[config.mk]
export PLATFORM = ihp-sg13g2
export DESIGN_NAME = simplecpu_wb_loader_flat
export DESIGN_NICKNAME = d
export VERILOG_FILES = /design/src/rtl/simplecpu_loader_pkg.sv /design/src/rtl/simplecpu_wb_loader_if.sv /design/src/rtl/simplecpu_load_serializer.sv /design/src/rtl/simplecpu_wb_loader.sv /design/src/flat_wrapper.sv
export SDC_FILE = /design/constraint.sdc
export NUM_CORES = 1
export LEC_CHECK = 0
export BUFFER_PORTS_ARGS = -buffer_cell sg13g2_buf_2
export CAP_MARGIN = 40
export CORE_MARGIN = 25
export CORE_UTILIZATION = 51
export DETAILED_ROUTE_END_ITERATION = 16
export HOLD_SLACK_MARGIN = 0.12
export MAX_ROUTING_LAYER = Metal4
export PLACE_DENSITY = 0.81
export SETUP_SLACK_MARGIN = 0.5
export SYNTH_ARGS = -nofsm -noshare
export SYNTH_HDL_FRONTEND = slang
export SYNTH_SLANG_ARGS = --single-unit
[constraint.sdc]
create_clock -name wb_clk_i -period 1.9 [get_ports wb_clk_i]
set_input_delay 0.095 -clock wb_clk_i [delete_from_list [all_inputs] [get_ports wb_clk_i]]
set_output_delay 0.095 -clock wb_clk_i [all_outputs]
set_load 0.01 [all_outputs]
[src/rtl/simplecpu_loader_pkg.sv]
// Shared constants, types and helpers for the simplecpu Wishbone loader.
package simplecpu_loader_pkg;

  localparam int ADDR_W_DEF = 4;
  localparam int DATA_W_DEF = 8;
  localparam int LANES      = 4;

  // Register offsets inside the 32-byte window
  localparam logic [4:0] OFF_CTRL   = 5'h00;
  localparam logic [4:0] OFF_STATUS = 5'h04;
  localparam logic [4:0] OFF_LOAD   = 5'h08;
  localparam logic [4:0] OFF_PTR    = 5'h0C;
  localparam logic [4:0] OFF_OUT    = 5'h10;

  // Register bit positions
  localparam int CTRL_HOLD_BIT   = 0;
  localparam int STATUS_BUSY_BIT = 0;
  localparam int STATUS_ERR_BIT  = 1;
  localparam int STATUS_PTR_LSB  = 4;

  typedef enum logic {
    ST_IDLE,
    ST_ACK
  } wb_state_t;

  // Index of the lowest enabled byte lane (0 when no lane is enabled)
  function automatic logic [1:0] lowest_lane(input logic [LANES-1:0] mask);
    lowest_lane = 2'd0;
    for (int i = LANES - 1; i >= 0; i--) begin
      if (mask[i]) lowest_lane = 2'(i);
    end
  endfunction

endpackage

[src/rtl/simplecpu_wb_loader_if.sv]
// Wishbone slave bus bundle between the management SoC and the loader.
interface simplecpu_wb_loader_if;
  logic        wbs_stb_i;
  logic        wbs_cyc_i;
  logic        wbs_we_i;
  logic [3:0]  wbs_sel_i;
  logic [31:0] wbs_dat_i;
  logic [31:0] wbs_adr_i;
  logic        wbs_ack_o;
  logic [31:0] wbs_dat_o;

  modport master (
    output wbs_stb_i, wbs_cyc_i, wbs_we_i, wbs_sel_i, wbs_dat_i, wbs_adr_i,
    input  wbs_ack_o, wbs_dat_o
  );

  modport slave (
    input  wbs_stb_i, wbs_cyc_i, wbs_we_i, wbs_sel_i, wbs_dat_i, wbs_adr_i,
    output wbs_ack_o, wbs_dat_o
  );
endinterface

[src/rtl/simplecpu_load_serializer.sv]
// Turns a latched bus word into one load_ram pulse per enabled byte lane,
// lowest lane first, and owns the auto-incrementing RAM pointer.
module simplecpu_load_serializer
  import simplecpu_loader_pkg::*;
#(
  parameter int ADDR_W = ADDR_W_DEF,
  parameter int DATA_W = DATA_W_DEF
) (
  input  logic                      clk,
  input  logic                      srst,
  input  logic                      load_start,
  input  logic [LANES*DATA_W-1:0]   load_word,
  input  logic [LANES-1:0]          load_sel,
  input  logic                      ptr_wr,
  input  logic [ADDR_W-1:0]         ptr_wdata,
  output logic                      busy,
  output logic [ADDR_W-1:0]         ptr,
  output logic                      load_ram,
  output logic [ADDR_W-1:0]         load_addr,
  output logic [DATA_W-1:0]         load_data
);

  logic [DATA_W-1:0] lane_reg [LANES];
  logic [DATA_W-1:0] src_lane [LANES];
  logic [LANES-1:0]  mask_reg;
  logic [LANES-1:0]  src_mask;
  logic [LANES-1:0]  next_mask;
  logic [1:0]        sel_idx;
  logic              emit;
  logic [ADDR_W-1:0] ptr_reg;
  logic              load_ram_reg;
  logic [ADDR_W-1:0] load_addr_reg;
  logic [DATA_W-1:0] load_data_reg;

  // A fresh word bypasses the lane store so its first byte goes out next cycle
  for (genvar gi = 0; gi < LANES; gi++) begin : g_lane
    assign src_lane[gi] = load_start ? load_word[gi*DATA_W +: DATA_W] : lane_reg[gi];
  end

  // Pick the lowest pending lane; disabled lanes never cost a cycle
  always_comb begin
    src_mask  = load_start ? load_sel : mask_reg;
    emit      = |src_mask;
    sel_idx   = lowest_lane(src_mask);
    next_mask = src_mask & ~(4'b0001 << sel_idx);
  end

  // Lane data store (no reset needed: qualified by the mask)
  always_ff @(posedge clk) begin
    lane_reg <= src_lane;
  end

  // Pending mask, output strobe and pointer
  always_ff @(posedge clk) begin
    if (srst) begin
      mask_reg      <= '0;
      load_ram_reg  <= 1'b0;
      load_addr_reg <= '0;
      load_data_reg <= '0;
      ptr_reg       <= '0;
    end else begin
      mask_reg     <= emit ? next_mask : '0;
      load_ram_reg <= emit;
      if (emit) begin
        load_addr_reg <= ptr_reg;
        load_data_reg <= src_lane[sel_idx];
        ptr_reg       <= ptr_reg + 1'b1;
      end else if (ptr_wr) begin
        ptr_reg <= ptr_wdata;
      end
    end
  end

  // Busy means bytes still wait behind the one currently on the outputs
  assign busy      = |mask_reg;
  assign ptr       = ptr_reg;
  assign load_ram  = load_ram_reg;
  assign load_addr = load_addr_reg;
  assign load_data = load_data_reg;

endmodule

[src/rtl/simplecpu_wb_loader.sv]
// Wishbone slave for simplecpu: program RAM loading, CPU reset hold and
// output-port readback.
module simplecpu_wb_loader
  import simplecpu_loader_pkg::*;
#(
  parameter logic [31:0] BASE_ADDR = 32'h3000_0000,
  parameter int          ADDR_W    = ADDR_W_DEF,
  parameter int          DATA_W    = DATA_W_DEF
) (
  input  logic                    wb_clk_i,
  input  logic                    wb_rst_i,
  simplecpu_wb_loader_if.slave    wb,
  input  logic [7:0]              cpu_out_port,
  output logic                    cpu_reset,
  output logic                    load_ram,
  output logic [ADDR_W-1:0]       load_addr,
  output logic [DATA_W-1:0]       load_data
);

  wb_state_t         state_reg, state_next;
  logic              hold_reg, hold_next;
  logic              err_reg, err_next;
  logic              cpu_reset_reg;
  logic [31:0]       dat_reg, dat_next;
  logic [31:0]       rd_data;
  logic [4:0]        offset;
  logic              hit, req, wait_busy, accept, wr;
  logic              load_start, ptr_wr, busy;
  logic [ADDR_W-1:0] ptr;

  assign offset    = wb.wbs_adr_i[4:0];
  assign hit       = (wb.wbs_adr_i[31:5] == BASE_ADDR[31:5]);
  assign req       = wb.wbs_cyc_i & wb.wbs_stb_i;
  // LOAD and PTR writes stall while bytes are pending so addresses stay in order
  assign wait_busy = wb.wbs_we_i && busy && (offset == OFF_LOAD || offset == OFF_PTR);

  // Ack FSM next state plus register write decode
  always_comb begin
    state_next = state_reg;
    accept     = 1'b0;
    case (state_reg)
      ST_IDLE: begin
        if (req && hit && !wait_busy) begin
          accept     = 1'b1;
          state_next = ST_ACK;
        end
      end
      ST_ACK:  state_next = ST_IDLE;
      default: state_next = ST_IDLE;
    endcase

    wr         = accept & wb.wbs_we_i;
    load_start = wr && (offset == OFF_LOAD) && hold_reg && (|wb.wbs_sel_i);
    ptr_wr     = wr && (offset == OFF_PTR);

    hold_next = hold_reg;
    err_next  = err_reg;
    if (wr && offset == OFF_CTRL) begin
      hold_next = wb.wbs_dat_i[CTRL_HOLD_BIT];
      err_next  = 1'b0;
    end
    if (wr && offset == OFF_LOAD && !hold_reg) begin
      err_next = 1'b1;
    end
  end

  // Read data mux; unmapped offsets read as zero
  always_comb begin
    rd_data = '0;
    case (offset)
      OFF_CTRL:   rd_data[CTRL_HOLD_BIT] = hold_reg;
      OFF_STATUS: begin
        rd_data[STATUS_BUSY_BIT]           = busy;
        rd_data[STATUS_ERR_BIT]            = err_reg;
        rd_data[STATUS_PTR_LSB +: ADDR_W]  = ptr;
      end
      OFF_PTR:    rd_data[ADDR_W-1:0]      = ptr;
      OFF_OUT:    rd_data[7:0]             = cpu_out_port;
      default:    rd_data = '0;
    endcase
    dat_next = (accept && !wb.wbs_we_i) ? rd_data : 32'd0;
  end

  // State, control registers and registered bus outputs
  always_ff @(posedge wb_clk_i) begin
    if (wb_rst_i) begin
      state_reg     <= ST_IDLE;
      hold_reg      <= 1'b1;
      err_reg       <= 1'b0;
      dat_reg       <= '0;
      cpu_reset_reg <= 1'b1;
    end else begin
      state_reg     <= state_next;
      hold_reg      <= hold_next;
      err_reg       <= err_next;
      dat_reg       <= dat_next;
      cpu_reset_reg <= hold_reg | busy;
    end
  end

  simplecpu_load_serializer #(
    .ADDR_W (ADDR_W),
    .DATA_W (DATA_W)
  ) u_ser (
    .clk        (wb_clk_i),
    .srst       (wb_rst_i),
    .load_start (load_start),
    .load_word  (wb.wbs_dat_i),
    .load_sel   (wb.wbs_sel_i),
    .ptr_wr     (ptr_wr),
    .ptr_wdata  (wb.wbs_dat_i[ADDR_W-1:0]),
    .busy       (busy),
    .ptr        (ptr),
    .load_ram   (load_ram),
    .load_addr  (load_addr),
    .load_data  (load_data)
  );

  assign wb.wbs_ack_o = (state_reg == ST_ACK);
  assign wb.wbs_dat_o = dat_reg;
  assign cpu_reset    = cpu_reset_reg;

endmodule
[src/flat_wrapper.sv]
// flat-port wrapper written by rule: the top's interface ports become plain ports
module simplecpu_wb_loader_flat import simplecpu_loader_pkg::*;
#(
  parameter logic [31:0] BASE_ADDR = 32'h3000_0000,
  parameter int          ADDR_W    = ADDR_W_DEF,
  parameter int          DATA_W    = DATA_W_DEF
)
  (wb_clk_i, wb_rst_i, cpu_out_port, cpu_reset, load_ram, load_addr, load_data, wb_wbs_stb_i, wb_wbs_cyc_i, wb_wbs_we_i, wb_wbs_sel_i, wb_wbs_dat_i, wb_wbs_adr_i, wb_wbs_ack_o, wb_wbs_dat_o);
  simplecpu_wb_loader_if wb_i ();
  input  logic wb_clk_i;
  input  logic wb_rst_i;
  input  logic [7:0] cpu_out_port;
  output logic cpu_reset;
  output logic load_ram;
  output logic [ADDR_W-1:0] load_addr;
  output logic [DATA_W-1:0] load_data;
  input wire logic [$bits(wb_i.wbs_stb_i)-1:0] wb_wbs_stb_i;
  input wire logic [$bits(wb_i.wbs_cyc_i)-1:0] wb_wbs_cyc_i;
  input wire logic [$bits(wb_i.wbs_we_i)-1:0] wb_wbs_we_i;
  input wire logic [$bits(wb_i.wbs_sel_i)-1:0] wb_wbs_sel_i;
  input wire logic [$bits(wb_i.wbs_dat_i)-1:0] wb_wbs_dat_i;
  input wire logic [$bits(wb_i.wbs_adr_i)-1:0] wb_wbs_adr_i;
  output wire logic [$bits(wb_i.wbs_ack_o)-1:0] wb_wbs_ack_o;
  output wire logic [$bits(wb_i.wbs_dat_o)-1:0] wb_wbs_dat_o;
  assign wb_i.wbs_stb_i = wb_wbs_stb_i;
  assign wb_i.wbs_cyc_i = wb_wbs_cyc_i;
  assign wb_i.wbs_we_i = wb_wbs_we_i;
  assign wb_i.wbs_sel_i = wb_wbs_sel_i;
  assign wb_i.wbs_dat_i = wb_wbs_dat_i;
  assign wb_i.wbs_adr_i = wb_wbs_adr_i;
  assign wb_wbs_ack_o = wb_i.wbs_ack_o;
  assign wb_wbs_dat_o = wb_i.wbs_dat_o;
  simplecpu_wb_loader #(.BASE_ADDR(BASE_ADDR), .ADDR_W(ADDR_W), .DATA_W(DATA_W)) u_core (.wb_clk_i(wb_clk_i), .wb_rst_i(wb_rst_i), .wb(wb_i), .cpu_out_port(cpu_out_port), .cpu_reset(cpu_reset), .load_ram(load_ram), .load_addr(load_addr), .load_data(load_data));
endmodule
After elaboration in Yosys (flattened, before gate mapping)
Cells that the tools add are included.
Operators by class
  bitwise gates (word level): 9
  equal/unequal tests: 5
  magnitude comparators: 1
  add/subtract/negate cells: 1
  reductions and logical operators: 23
  shifts and indexed selects: 1
  multiplexer cells: 23
Operators with widths (count)
  $mux W8: 6
  $eq A27 B25 Y1 const B: 1
  $bmux W8 S2: 1
  $mux W4: 3
  $reduce_or A4 Y1: 3
  $logic_and A1 B1 Y1: 11
  $eq A5 B4 Y1 const B: 2
  $mux W2: 4
  $pmux W4 S2: 1
  $eq A5 B3 Y1 const B: 1
  $eq A5 B5 Y1 const B: 1
  $logic_not A5 Y1: 1
  $add A4 B1 Y4 const B: 1
  $and A4 B4 Y4: 1
  $mux W1: 4
  $not A4 Y4: 1
  $pmux W1 S4: 1
  $pmux W2 S2: 1
  $reduce_bool A2 Y1: 2
  $reduce_or A2 Y1: 2
  $shl A1 B2 Y4 const A: 1
  $ge A3 B3 Y1 const B: 1
  $logic_not A1 Y1: 3
  $not A1 Y1: 3
  other kinds (6): 7
Storage, ports and cells
  output and inout bits: 47
  logic and storage cells: 78
  flip-flop bits (word level): 89

Depth between registers and ports, before layout
Gate-level depths: netlist (run 1).
  depth in word-level cells: 20
  depth in mapped cells: 12

Cells and area by module
Synthesis (run 1) repeated with hierarchy kept, for this count alone.
Second synthesis, totals
  cell total of the unflattened synthesis: 367
  area total of the unflattened synthesis: 6353.6 um2
Modules (own cells, without submodules)
  simplecpu_load_serializer: times used 1, cells each 268, area each 4947.7 um2, sequential area each 2547.4 um2
  simplecpu_wb_loader: times used 1, cells each 99, area each 1405.9 um2, sequential area each 587.9 um2

Worst setup path before layout (run 1)
No wires, ideal clock.
  path type: reg2reg
  start: register u_core.u_ser.mask_reg[2]
  end: register u_core.u_ser.load_data_reg[0] (netlist: u_core.u_ser.load_data[0])
  path buffers: 3
  slack: 356 ps
  setup time: 119 ps
  data arrival time: 1425 ps
  cell stages (with the launch flop): 12
  cell sequence: dfrbpq_1 > or3_1 > buf_4 > nand4_1 > nand3_1 > buf_4 > nor4_1 > nor3_1 > o21ai_1 > buf_4 > mux2_1 > a21o_1
Between the ends
  word-level cells in the longest chain between the ends: 20
Ends and longest elaborated chain
  start: declaration: line simplecpu_load_serializer.sv:25  | logic [LANES-1:0] mask_reg;
  start signal: assignment: line simplecpu_load_serializer.sv:62  | mask_reg <= emit ? next_mask : '0;
  $reduce_or A4 Y1: line simplecpu_load_serializer.sv:75  | assign busy = |mask_reg;
  $logic_and A1 B1 Y1 (2 in a row): line simplecpu_wb_loader.sv:35  | assign wait_busy = wb.wbs_we_i && busy && (offset == OFF_LOAD || offset == OFF_PTR);
  $logic_not A1 Y1: line simplecpu_wb_loader.sv:43  | if (req && hit && !wait_busy) begin
  $logic_and A1 B1 Y1: line simplecpu_wb_loader.sv:43
  $mux W1: line simplecpu_wb_loader.sv:43
  $mux W1: line simplecpu_wb_loader.sv:41  | case (state_reg)
  $and A1 B1 Y1: line simplecpu_wb_loader.sv:52  | wr = accept & wb.wbs_we_i;
  $logic_and A1 B1 Y1 (3 in a row): line simplecpu_wb_loader.sv:53  | load_start = wr && (offset == OFF_LOAD) && hold_reg && (|wb.wbs_sel_i);
  $mux W4: line simplecpu_load_serializer.sv:42  | src_mask = load_start ? load_sel : mask_reg;
  $mux W2 (4 in a row): line simplecpu_loader_pkg.sv:30  | if (mask[i]) lowest_lane = 2'(i);
  $not A2 Y3 (implied by the code): line simplecpu_load_serializer.sv:66  | load_data_reg <= src_lane[sel_idx];
  $bmux W8 S2: line simplecpu_load_serializer.sv:66
  $mux W8 (implied by the code) (2 in a row): line simplecpu_load_serializer.sv:66
  end signal: assignment: line simplecpu_load_serializer.sv:66
  end: declaration: line simplecpu_load_serializer.sv:33  | logic [DATA_W-1:0] load_data_reg;
Parallel ways exist; a longest one is shown, timed or not. The select of a mux whose other input is x is not followed.
A chain may end at the register's enable or synchronous reset.

Worst setup path in the final report (run 1)
  start: register u_core.state_reg (netlist: u_core.wb.wbs_ack_o)
  end: register u_core.u_ser.load_data_reg[5] (netlist: u_core.u_ser.load_data[5])
Between the ends
  word-level cells in the longest chain between the ends: 14
Ends and longest elaborated chain
  start: declaration: line simplecpu_wb_loader.sv:20  | wb_state_t state_reg, state_next;
  start signal: assignment: line simplecpu_wb_loader.sv:93  | state_reg <= state_next;
  $mux W1 *: line simplecpu_wb_loader.sv:41
  $and A1 B1 Y1 *: line simplecpu_wb_loader.sv:52
  $logic_and A1 B1 Y1 * (3 in a row): line simplecpu_wb_loader.sv:53
  $mux W4: line simplecpu_load_serializer.sv:42
  $mux W2 (4 in a row): line simplecpu_loader_pkg.sv:30
  $not A2 Y3 (implied by the code): line simplecpu_load_serializer.sv:66
  $bmux W8 S2: line simplecpu_load_serializer.sv:66
  $mux W8 (implied by the code) (2 in a row): line simplecpu_load_serializer.sv:66
Mark *: on every way between the ends. The rest lies on a longest branch, timed or not. The select of a mux whose other input is x is not followed.

==> metrics.yaml, run 1 <==
clk_pin_slew_worst_paths_ps: 30
grt_max_degree: 17
htreeDepth: 4
coreArea_mm2: 0.0115
syn2layout_area_growth_pct: 49.4
status: "finished, violations left"
hp-start: "wb_wbs_sel_i[1]"
taps: 0
worst_pin_slew_ps: 693
stdcell_count: 581
ios: 128
cp-start-kind: "flop"
cp.required_ps: 2110
routed_wl_um: 16100
firstDrtPassIters: 4
placed_area_mm2: 0.00742
worstHoldPathType: "in -> reg"
post-route-drc-count: 0
dpl.cell_count: 488
nets: 664
violations: "fanout limit"
seq_power_share_pct: 60.7
cp.arrival_ps: 1920
crit_path_end_kind: "flop"
ir_worst_vdd_mv: 3.09
finalClockSkew_ps: 2.86
power_leakage_nw: 229
combPwrFrac_pct: 6.0
cts_buffers: 17
p_switching_w: 0.000439
finalCriticalPeriod_ps: 1700
final_util_pct: 79.1
vias_per_cell: 5.40
initial_core_util_pct: 53.0
design.die.area_mm2: 0.0253
final_area_mm2: 0.00908
fin_crit_sh_pct: 89.7
dp_hpwl_um: 11000
num_antenna_cells: 0
largest_reg_flops: 32
grt_pass1_wl_um: 24000
crit_path_max_fanout: 8
swShare_pct: 14.7
cts_sinks: 64
drt_iter0_markers: 242
yosysWarnings: 1
antenna_found_initial: 0
fp-row-count: 28
syn-instance-count: 321
drv_fanout: 1
timing.rr.start: "u_core.wb.wbs_ack_o"
worstSkewPairLatency_ps: 330
grt_overflow: 0
drive_above_1_share_pct: 30.3
wl_per_cell_um: 27.7
ys_seq_elements: 64
critPathKind: "reg -> reg"
p_int_w: 0.00255
clockRootBuffer: "buf_4"
die_y_um: 159
final-max-slew-violation-count: 0
fmax_mhz: 587
yosysSeqAreaShare_pct: 51.6
grt_pass1_vias: 3273
syn_area_mm2: 0.00608
power_frac_clock_pct: 33.3
grt.total_usage_pct: 11.7
worst_slew_margin_rel_pct: 72.4
synth_cell_types: 35
place_congestion: 0.743
vias: 3138
cts_tree: "done"
clock_path_buffers: 2
die_w_um: 159
drtAntennaViolNets: 0
finalHoldViolCount: 0
rsz0062_at_grt: "true"
numPortBuffers: 103
startpoint: "u_core.wb.wbs_ack_o"
p_per_area_mw_per_mm2: 329
postSynthAreaPerCell_um2: 18.9
drv_cap: 0
final-setup-viol-count: 0
[stage by stage]
| stage | worst slack (ps) | setup TNS [ps] | power [W] | hold slack, ps |
|---|---|---|---|---|
| 4_1_cts | 296 | 0 | 0.00299 | 122 |
| 2_1_floorplan | 374 | 0 | 0.00188 | 162 |
| 6_report | 196 | 0 | 0.00299 | 154 |
| 3_5_place_dp | -103 | -515 | 0.00193 | 278 |
| 5_1_grt | 103 | 0 | 0.00309 | 160 |
| 3_3_place_gp | 66.0 | 0 | 0.00193 | 277 |
[worst max-delay path, cell delays in order, from the launching register on]
cell and delay (ps):
dfrbpq_2 190, nor4_2 90, and4_1 190, nand3_1 130, buf_1 100, or4_2 200, a221oi_1 190, buf_4 180
buf_1 90, a221oi_1 80, nor2b_1 80, a21o_1 80
[area by class of cell]
class | instances | area, um2
inverters | 13 | 70.8
fillers | 433 | 2400
multi-input cells | 204 | 2490
flip-flops and latches | 64 | 3140
clock buffers | 17 | 392
repair buffers | 195 | 2350
tie cells | 88 | 639
[path summary, 6_finish.rpt]
| path | slack (ps) | cells past startpoint | to |
|---|---|---|---|
| worst min register to register | 300 | 2 | u_core.u_ser.load_addr[3] |
| worst min-delay path | 150 | 4 | u_core.u_ser.mask_reg[2] |
| worst max-delay path | 200 | 11 | u_core.u_ser.load_data[5] |
| worst max register to register | 200 | 11 | u_core.u_ser.load_data[5] |
[cell families after synthesis]
family	synth area share [%]
AND/OR/NAND/NOR	16.7
AO/OA/AOI/OAI	10.9
other	0.239
buffers and inverters	8.06
multiplexers	12.5
flip-flops	51.6
[power by group through the flow]
stage | sequential (W) | combinational (W) | clock [W]
2_1_floorplan | 0.00183 | 0.0000463 | 0
3_3_place_gp | 0.00183 | 0.0000980 | 0
3_5_place_dp | 0.00183 | 0.000101 | 0
4_1_cts | 0.00182 | 0.000165 | 0.00101
5_1_grt | 0.00181 | 0.000194 | 0.00108
6_report | 0.00182 | 0.000179 | 0.000997
[layout by cell type (no fill, tap or decap), types with 6 or more instances in the layout]
cell | Yosys | layout
a221oi_1 | 10 | 10
a21o_1 | 9 | 9
inv_1 | 13 | 13
tielo | 1 | 24
dfrbpq_1 | 64 | 61
mux2_1 | 22 | 22
nor2_1 | 18 | 17
tiehi | 1 | 64
a22oi_1 | 8 | 8
nor4_2 | 4 | 6
mux2_2 | 18 | 18
buf_2 | 1 | 104
dlygate4sd3_1 | 0 | 56
a21oi_1 | 23 | 22
buf_1 | 28 | 22
and2_1 | 11 | 10
buf_8 | 5 | 22
nor2b_1 | 15 | 15
nand2_1 | 14 | 13
o21ai_1 | 12 | 12
[synthesized netlist by cell type]
master | instances | area [um2]
nand4_1 | 3 | 32.7
tiehi | 1 | 7.26
buf_1 | 28 | 203
or3_1 | 2 | 25.4
o21ai_1 | 12 | 109
mux2_2 | 18 | 359
nor2b_2 | 1 | 12.7
or2_1 | 2 | 18.1
nand2_1 | 14 | 102
and2_1 | 11 | 99.8
nor3_1 | 5 | 45.4
tielo | 1 | 7.26
or4_2 | 1 | 16.3
or4_1 | 2 | 29.0
nor2b_1 | 15 | 136
nor3_2 | 4 | 65.3
nor2_2 | 2 | 21.8
buf_16 | 1 | 45.4
inv_1 | 13 | 70.8
a21oi_1 | 23 | 209
and4_1 | 2 | 29.0
a22oi_1 | 8 | 86.8
nor4_2 | 4 | 87.1
nand2b_1 | 3 | 27.2
buf_8 | 5 | 118
nor2_1 | 18 | 131
a21o_1 | 9 | 114
nand3_1 | 4 | 36.3
mux2_1 | 22 | 399
and3_1 | 3 | 38.1
dfrbpq_1 | 64 | 3140
nor4_1 | 6 | 65.3
a221oi_1 | 10 | 145
buf_4 | 3 | 43.5
buf_2 | 1 | 9.07
[metal layers]
metal | global-route usage, % | wire (um) | vias to the layer above
Metal1 | - | - | 1599
Metal4 | 0.297 | 542 | 0
Metal3 | 12.7 | 6900 | 96
Metal2 | 21.7 | 8660 | 1443
Metal5 | - | 0 | -
[repair_timing]
item | CTS | global route
setup endpoints to repair | 44 | 28
endpoints found under the hold margin | 51 | 0
hold buffers | 56 | 0
setup buffers | 12 | 8
resized for setup | 21 | 2
pin swaps | 18 | 13
(Power assumes the default switching activity.)
==> inputs of run 2 (changes only) <==
--- a/config.mk
+++ b/config.mk
@@ -5,7 +5,7 @@
 export SDC_FILE = /design/constraint.sdc
 export NUM_CORES = 1
 export LEC_CHECK = 0
-export BUFFER_PORTS_ARGS = -buffer_cell sg13g2_buf_2
+export BUFFER_PORTS_ARGS = -buffer_cell sg13g2_buf_4
 export CAP_MARGIN = 40
 export CORE_MARGIN = 25
 export CORE_UTILIZATION = 51
@@ -13,6 +13,7 @@
 export HOLD_SLACK_MARGIN = 0.12
 export MAX_ROUTING_LAYER = Metal4
 export PLACE_DENSITY = 0.81
+export RECOVER_POWER = 25
 export SETUP_SLACK_MARGIN = 0.5
 export SYNTH_ARGS = -nofsm -noshare
 export SYNTH_HDL_FRONTEND = slang
==> metrics.yaml, run 2 (synthesized netlist as in run 1, its figures left out) <==
status: "finished, violations left"
violations: "fanout limit"
metal2Wirelength_um: 8730  # +0.76%
die_w_um: 159  # unchanged
final_cell_mix: "85 x buf_4, 64 x tiehi, 61 x dfrbpq_1, 57 x dlygate4sd3_1, 42 x buf_1"
finalCriticalPeriod_ps: 1700  # -2.61 ps
final-setup-viol-count: 0  # unchanged
cts_buffers: 17  # unchanged
initial_core_util_pct: 53.0  # unchanged
critPathKind: "reg -> reg"
worst_path_most_repeated_cell: "nor4_2"
dr.max_layer_used: "Metal4"
grt_max_degree: 17  # unchanged
design.die.area_mm2: 0.0253  # unchanged
critical_path.slowest_cell: "and4_1"
grt_pass1_vias: 3287  # +0.43%
htreeDepth: 4  # unchanged
stdcell_count: 592  # +1.9%
crit_path_max_fanout: 8  # unchanged
dpl.cell_count: 491  # +0.61%
worst_slew_margin_rel_pct: 75.4  # +3.0 points
largest_reg_flops: 32  # unchanged
critPathTopFamily: "simple AND/OR/NAND/NOR gates"
fmax_mhz: 588  # +0.15%
setup_ws_ps: 199  # +2.61 ps
ios: 128  # unchanged
clock_path_buffers: 2  # unchanged
ir_worst_vdd_mv: 5.21  # +68%
num-fill-cells: 369  # -15%
cts_tree: "done"
vias: 3271  # +4.2%
grt.total_usage_pct: 11.7  # +0.032 points
worstHoldPathType: "in -> reg"
drive_above_1_share_pct: 28.7  # -1.6 points
finalHoldViolCount: 0  # unchanged
grt_overflow: 0  # unchanged
crit_path_end_kind: "flop"
routed_wl_um: 16900  # +5.3%
syn2layout_area_growth_pct: 58.6
power_leakage_nw: 215  # -6.0%
place_congestion: 0.724  # -2.6%
dp_hpwl_um: 11400  # +4.1%
worst_pin_slew_ps: 617  # -76.2 ps
worstSkewPairLatency_ps: 330  # about the same
taps: 0  # unchanged
coreArea_mm2: 0.0115  # unchanged
grt_pass1_wl_um: 23800  # -0.96%
final-max-slew-violation-count: 0  # unchanged
critPathBufInv: 2  # -1
dp_slack_ps: -62.2  # +41.2 ps
final_common_cell: "buf_4"
cp-start-kind: "flop"
num_antenna_cells: 0  # unchanged
drt_iter0_markers: 243  # +0.41%
cts_sinks: 64  # unchanged
firstDrtPassIters: 4  # unchanged
vias_per_cell: 5.53  # +2.3%
nets: 675  # +1.7%
metal4_length_um: 926  # +71%
fin_crit_sh_pct: 89.5  # -0.14 points
drv_cap: 0  # unchanged
clockRootBuffer: "buf_4"
drtAntennaViolNets: 0  # unchanged
rsz0062_at_grt: "true"
slowest_delay_ps: 210  # about the same
drv_fanout: 1  # unchanged
fp-row-count: 28  # unchanged
die_y_um: 159  # unchanged
wl_per_cell_um: 28.6  # +3.3%
cp.required_ps: 2120  # about the same
antenna_found_initial: 0  # unchanged
numPortBuffers: 103  # unchanged
clk_pin_slew_worst_paths_ps: 30  # about the same
p_per_area_mw_per_mm2: 316  # -4.2%
finalClockSkew_ps: 3.53  # +0.669 ps
post-route-drc-count: 0  # unchanged
cp.arrival_ps: 1920  # about the same
crit_chain: "nor4_2 > and4_1 > nand3_1 > buf_2 > nor4_2 > nor3_1 > o21ai_1 > buf_8 > mux2_1 > a21o_1"
wl_metal3_um: 7300  # +5.8%
==> run 2: cell types whose count changed in the layout (fill, tap and decap cells not counted), sizes merged <==
| cell | previous run | this run |
|---|---|---|
| buf | 156 | 162 |
| dlygate4sd3 | 56 | 57 |
| dlygate4sd2 | 0 | 4 |
==> run 2: path summary, 6_finish.rpt <==
check	cells past startpoint	endpoint	startpoint	slack, ps
min	4	u_core.wb.wbs_dat_o[0]	wb_wbs_adr_i[1]	150
max reg2reg	10	u_core.u_ser.load_data[7]	u_core.wb.wbs_ack_o	200
max	10	u_core.u_ser.load_data[7]	u_core.wb.wbs_ack_o	200
min reg2reg	2	u_core.u_ser.load_addr[2]	u_core.u_ser.load_addr[2]	290
==> run 2: per-stage QoR <==
step	hold slack, ps	cell area (um2)	utilization [%]	setup TNS, ps	power (W)
2_1_floorplan	162	6720	-	0	0.00188
3_3_place_gp	258	7970	69.4	-13.8	0.00197
3_5_place_dp	259	7970	69.4	-358	0.00197
6_report	149	9640	84.0	0	0.00304
5_1_grt	148	9640	84.0	0	0.00312
4_1_cts	126	9440	82.3	0	0.00303
==> run 2: area by class of cell <==
type	count	area (um2)	area share, %
Sequential cell	64	3140	32.6
Timing Repair Buffer	206	2880	29.9
Multi-Input combinational cell	204	2520	26.1
Tie cell	88	639	6.62
Clock buffer	17	392	4.06
Inverter	13	70.8	0.734
==> run 2: routing by layer <==
metal   track usage [%]  up-vias
Metal1                -     1621
Metal2             21.2     1510
Metal3             13.2      140
Metal4            0.332        0
Metal5                -        -
==> run 2: where the power goes <==
group	switching, W	internal [W]
Sequential	0.000000000000344	0.00182
Combinational	0.0000765	0.000140
Clock	0.000377	0.000633
==> run 2: timing repair <==
action / CTS / global route
setup buffers: 13 / 14
gates resized for setup: 13 / 32
setup endpoints to repair: 33 / 40
hold buffers: 56 / 1
gates cloned: 0 / 0
hold endpoints to repair: 56 / 1
pin swaps: 10 / 14
==> run 2: worst register-to-register path: cells and delay by family (launching register included) <==
| kind | cells | stage delay (ps) |
|---|---|---|
| buffers and inverters | 2 | 280 |
| flip-flops | 1 | 190 |
| multiplexers | 1 | 180 |
| AO/OA/AOI/OAI | 2 | 270 |
| AND/OR/NAND/NOR | 5 | 650 |
==> inputs of run 3 (changes only) <==
--- a/config.mk
+++ b/config.mk
@@ -7,6 +7,7 @@
 export LEC_CHECK = 0
 export BUFFER_PORTS_ARGS = -buffer_cell sg13g2_buf_4
 export CAP_MARGIN = 40
+export CORE_ASPECT_RATIO = 1.4
 export CORE_MARGIN = 25
 export CORE_UTILIZATION = 51
 export DETAILED_ROUTE_END_ITERATION = 16
==> metrics.yaml, run 3 (synthesized netlist as in run 1, its figures left out) <==
timing.rr.start: "u_core.wb.wbs_ack_o"
post-route-drc-count: 0  # unchanged
final_common_cell: "buf_4"
worst_slew_margin_rel_pct: 86.1  # +11 points
numPortBuffers: 103  # unchanged
p_switching_w: 0.000439  # -3.0%
final_cell_mix: "86 x buf_4, 64 x tiehi, 60 x dfrbpq_1, 57 x dlygate4sd3_1, 37 x buf_1"
tns_ps: 0  # unchanged
power_frac_clock_pct: 32.8  # -0.4 points
die_w_um: 142  # -11%
grt_max_degree: 17  # unchanged
critPathBufInv: 2  # unchanged
p_int_w: 0.00259  # about the same
clock_path_buffers: 2  # unchanged
drtAntennaViolNets: 0  # unchanged
p_per_area_mw_per_mm2: 320  # +1.5%
ios: 128  # unchanged
vias_per_cell: 5.25  # -5.0%
clockRootBuffer: "buf_4"
die_y_um: 179  # +13%
worstSkewPairLatency_ps: 330  # about the same
finalHoldViolCount: 0  # unchanged
drv_cap: 0  # unchanged
worstRegToRegCells: 10  # unchanged
wl_per_cell_um: 28.0  # -2.2%
power_leakage_nw: 215  # about the same
worst_pin_slew_ps: 348  # -268 ps
holdPathStages: 4  # unchanged
status: "finished, violations left"
fmax_mhz: 632  # +7.6%
ir_worst_vdd_mv: 6.07  # +17%
coreArea_mm2: 0.0114  # -0.39%
rsz0062_at_grt: "true"
nets: 664  # -1.6%
initial_core_util_pct: 53.2  # +0.21 points
cp.required_ps: 2110  # about the same
critPathKind: "reg -> reg"
combPwrFrac_pct: 7.3  # +0.2 points
worst-path-stages: 10  # unchanged
finalCriticalPeriod_ps: 1580  # -120 ps
drt_iter0_markers: 176  # -28%
cts_sinks: 64  # unchanged
swShare_pct: 14.5  # -0.39 points
r2r_setup_slack_ps: 320  # +120 ps
r2r_end: "u_core.u_ser.load_data[5]"
num_antenna_cells: 0  # unchanged
crit_path_end_kind: "flop"
cts_tree: "done"
routed_wl_um: 16300  # -4.1%
htreeDepth: 4  # unchanged
antenna_found_initial: 0  # unchanged
final-setup-viol-count: 0  # unchanged
setup.worst_path.end: "u_core.u_ser.load_data[5]"
clk_pin_slew_worst_paths_ps: 30  # about the same
violations: "fanout limit"
worstHoldPathType: "in -> reg"
place_congestion: 0.700  # -3.3%
stdcell_count: 581  # -1.9%
dp_hpwl_um: 11400  # about the same
slowest_delay_ps: 190  # -20 ps
vias: 3050  # -6.8%
critPathTopFamily: "simple AND/OR/NAND/NOR gates"
grt_overflow: 0  # unchanged
design.die.area_mm2: 0.0255  # +0.61%
cp.arrival_ps: 1800  # -120 ps
fin_crit_sh_pct: 83.2  # -6.3 points
crit_path_max_fanout: 8  # unchanged
worst_path_most_repeated_cell: "nor4_2"
grt_pass1_vias: 3254  # -1.0%
largest_reg_flops: 32  # unchanged
drv_fanout: 1  # unchanged
final-max-slew-violation-count: 0  # unchanged
fp-row-count: 33  # +18%
crit_chain: "nor4_2 > and4_1 > nand3_1 > buf_4 > nor4_2 > nor3_1 > o21ai_1 > buf_8 > mux2_1 > a21o_1"
startpoint: "u_core.wb.wbs_ack_o"
critical_path.slowest_cell: "dfrbpq_2"
finalClockSkew_ps: 4.39  # +0.864 ps
syn2layout_area_growth_pct: 55.6
seq_power_share_pct: 60.0  # +0.3 points
taps: 0  # unchanged
grt.total_usage_pct: 12.1  # +0.39 points
dpl.cell_count: 491  # unchanged
cts_buffers: 17  # unchanged
drive_above_1_share_pct: 29.3  # +0.54 points
firstDrtPassIters: 4  # unchanged
grt_pass1_wl_um: 24000  # +0.85%
cp-start-kind: "flop"
## run 3: changes by cell type in the layout (fill, tap and decap cells not counted), moves of 2 or more
cell | before | now
buf_16 | 3 | 0
nor2b_1 | 15 | 13
dlygate4sd2_1 | 4 | 2
buf_2 | 10 | 8
nor2b_2 | 1 | 3
buf_1 | 42 | 37
## run 3: area by class of cell
type	instances	area, um2
Fill cell	400	1980
Inverter	13	70.8
Sequential cell	64	3140
Tie cell	88	639
Multi-Input combinational cell	204	2540
Clock buffer	17	392
Timing Repair Buffer	195	2680
## run 3: per-stage QoR
stage | setup slack [ps] | hold WS (ps) | total power [W] | util [%] | cell area (um2)
floorplan | 374 | 162 | 0.00188 | - | 6720
global placement | 139 | 268 | 0.00197 | 69.4 | 7940
detailed placement | 94.4 | 270 | 0.00197 | 69.4 | 7940
CTS | 338 | 123 | 0.00303 | 82.8 | 9470
global route | 168 | 137 | 0.00311 | 82.7 | 9460
finish | 318 | 134 | 0.00303 | 82.7 | 9460
## run 3: timing repair
| item | CTS | global route |
|---|---|---|
| setup buffers | 11 | 5 |
| resized for setup | 27 | 18 |
| setup endpoints to repair | 41 | 28 |
| cloned | 0 | 0 |
| endpoints found under the hold margin | 53 | 1 |
| hold buffers | 56 | 1 |
| pin swaps | 13 | 17 |
## run 3: metal layers
layer   vias up  wire (um)  global-route usage, %
Metal5        -          0                      -
Metal4        0        303                      0
Metal3       57       6300                   12.0
Metal2     1395       9650                   24.4
Metal1     1598          -                      -
## run 3: worst min-delay path, delay by kind of cell
| kind | cells | cell delay, ps |
|---|---|---|
| AOI/OAI and AO/OA | 2 | 170 |
| buffers and inverters | 1 | 80 |
| and+or+nand+nor | 1 | 80 |
## run 3: power groups by stage
stage	registers, W	clock network (W)	logic [W]
detailed placement	0.00183	0	0.000137
CTS	0.00182	0.00101	0.000204
finish	0.00182	0.000993	0.000220
global placement	0.00183	0	0.000135
floorplan	0.00183	0	0.0000463
global route	0.00182	0.00106	0.000236
## run 3: worst min-delay path by stage
stage	endpoint	slack (ps)	from
floorplan	u_core.wb.wbs_ack_o	160	wb_rst_i
global placement	u_core.err_reg	270	wb_rst_i
detailed placement	u_core.err_reg	270	wb_rst_i
CTS	u_core.hold_reg	120	wb_wbs_adr_i[4]
global route	u_core.u_ser.mask_reg[3]	140	wb_wbs_sel_i[3]
finish	u_core.wb.wbs_dat_o[0]	130	wb_wbs_adr_i[1]
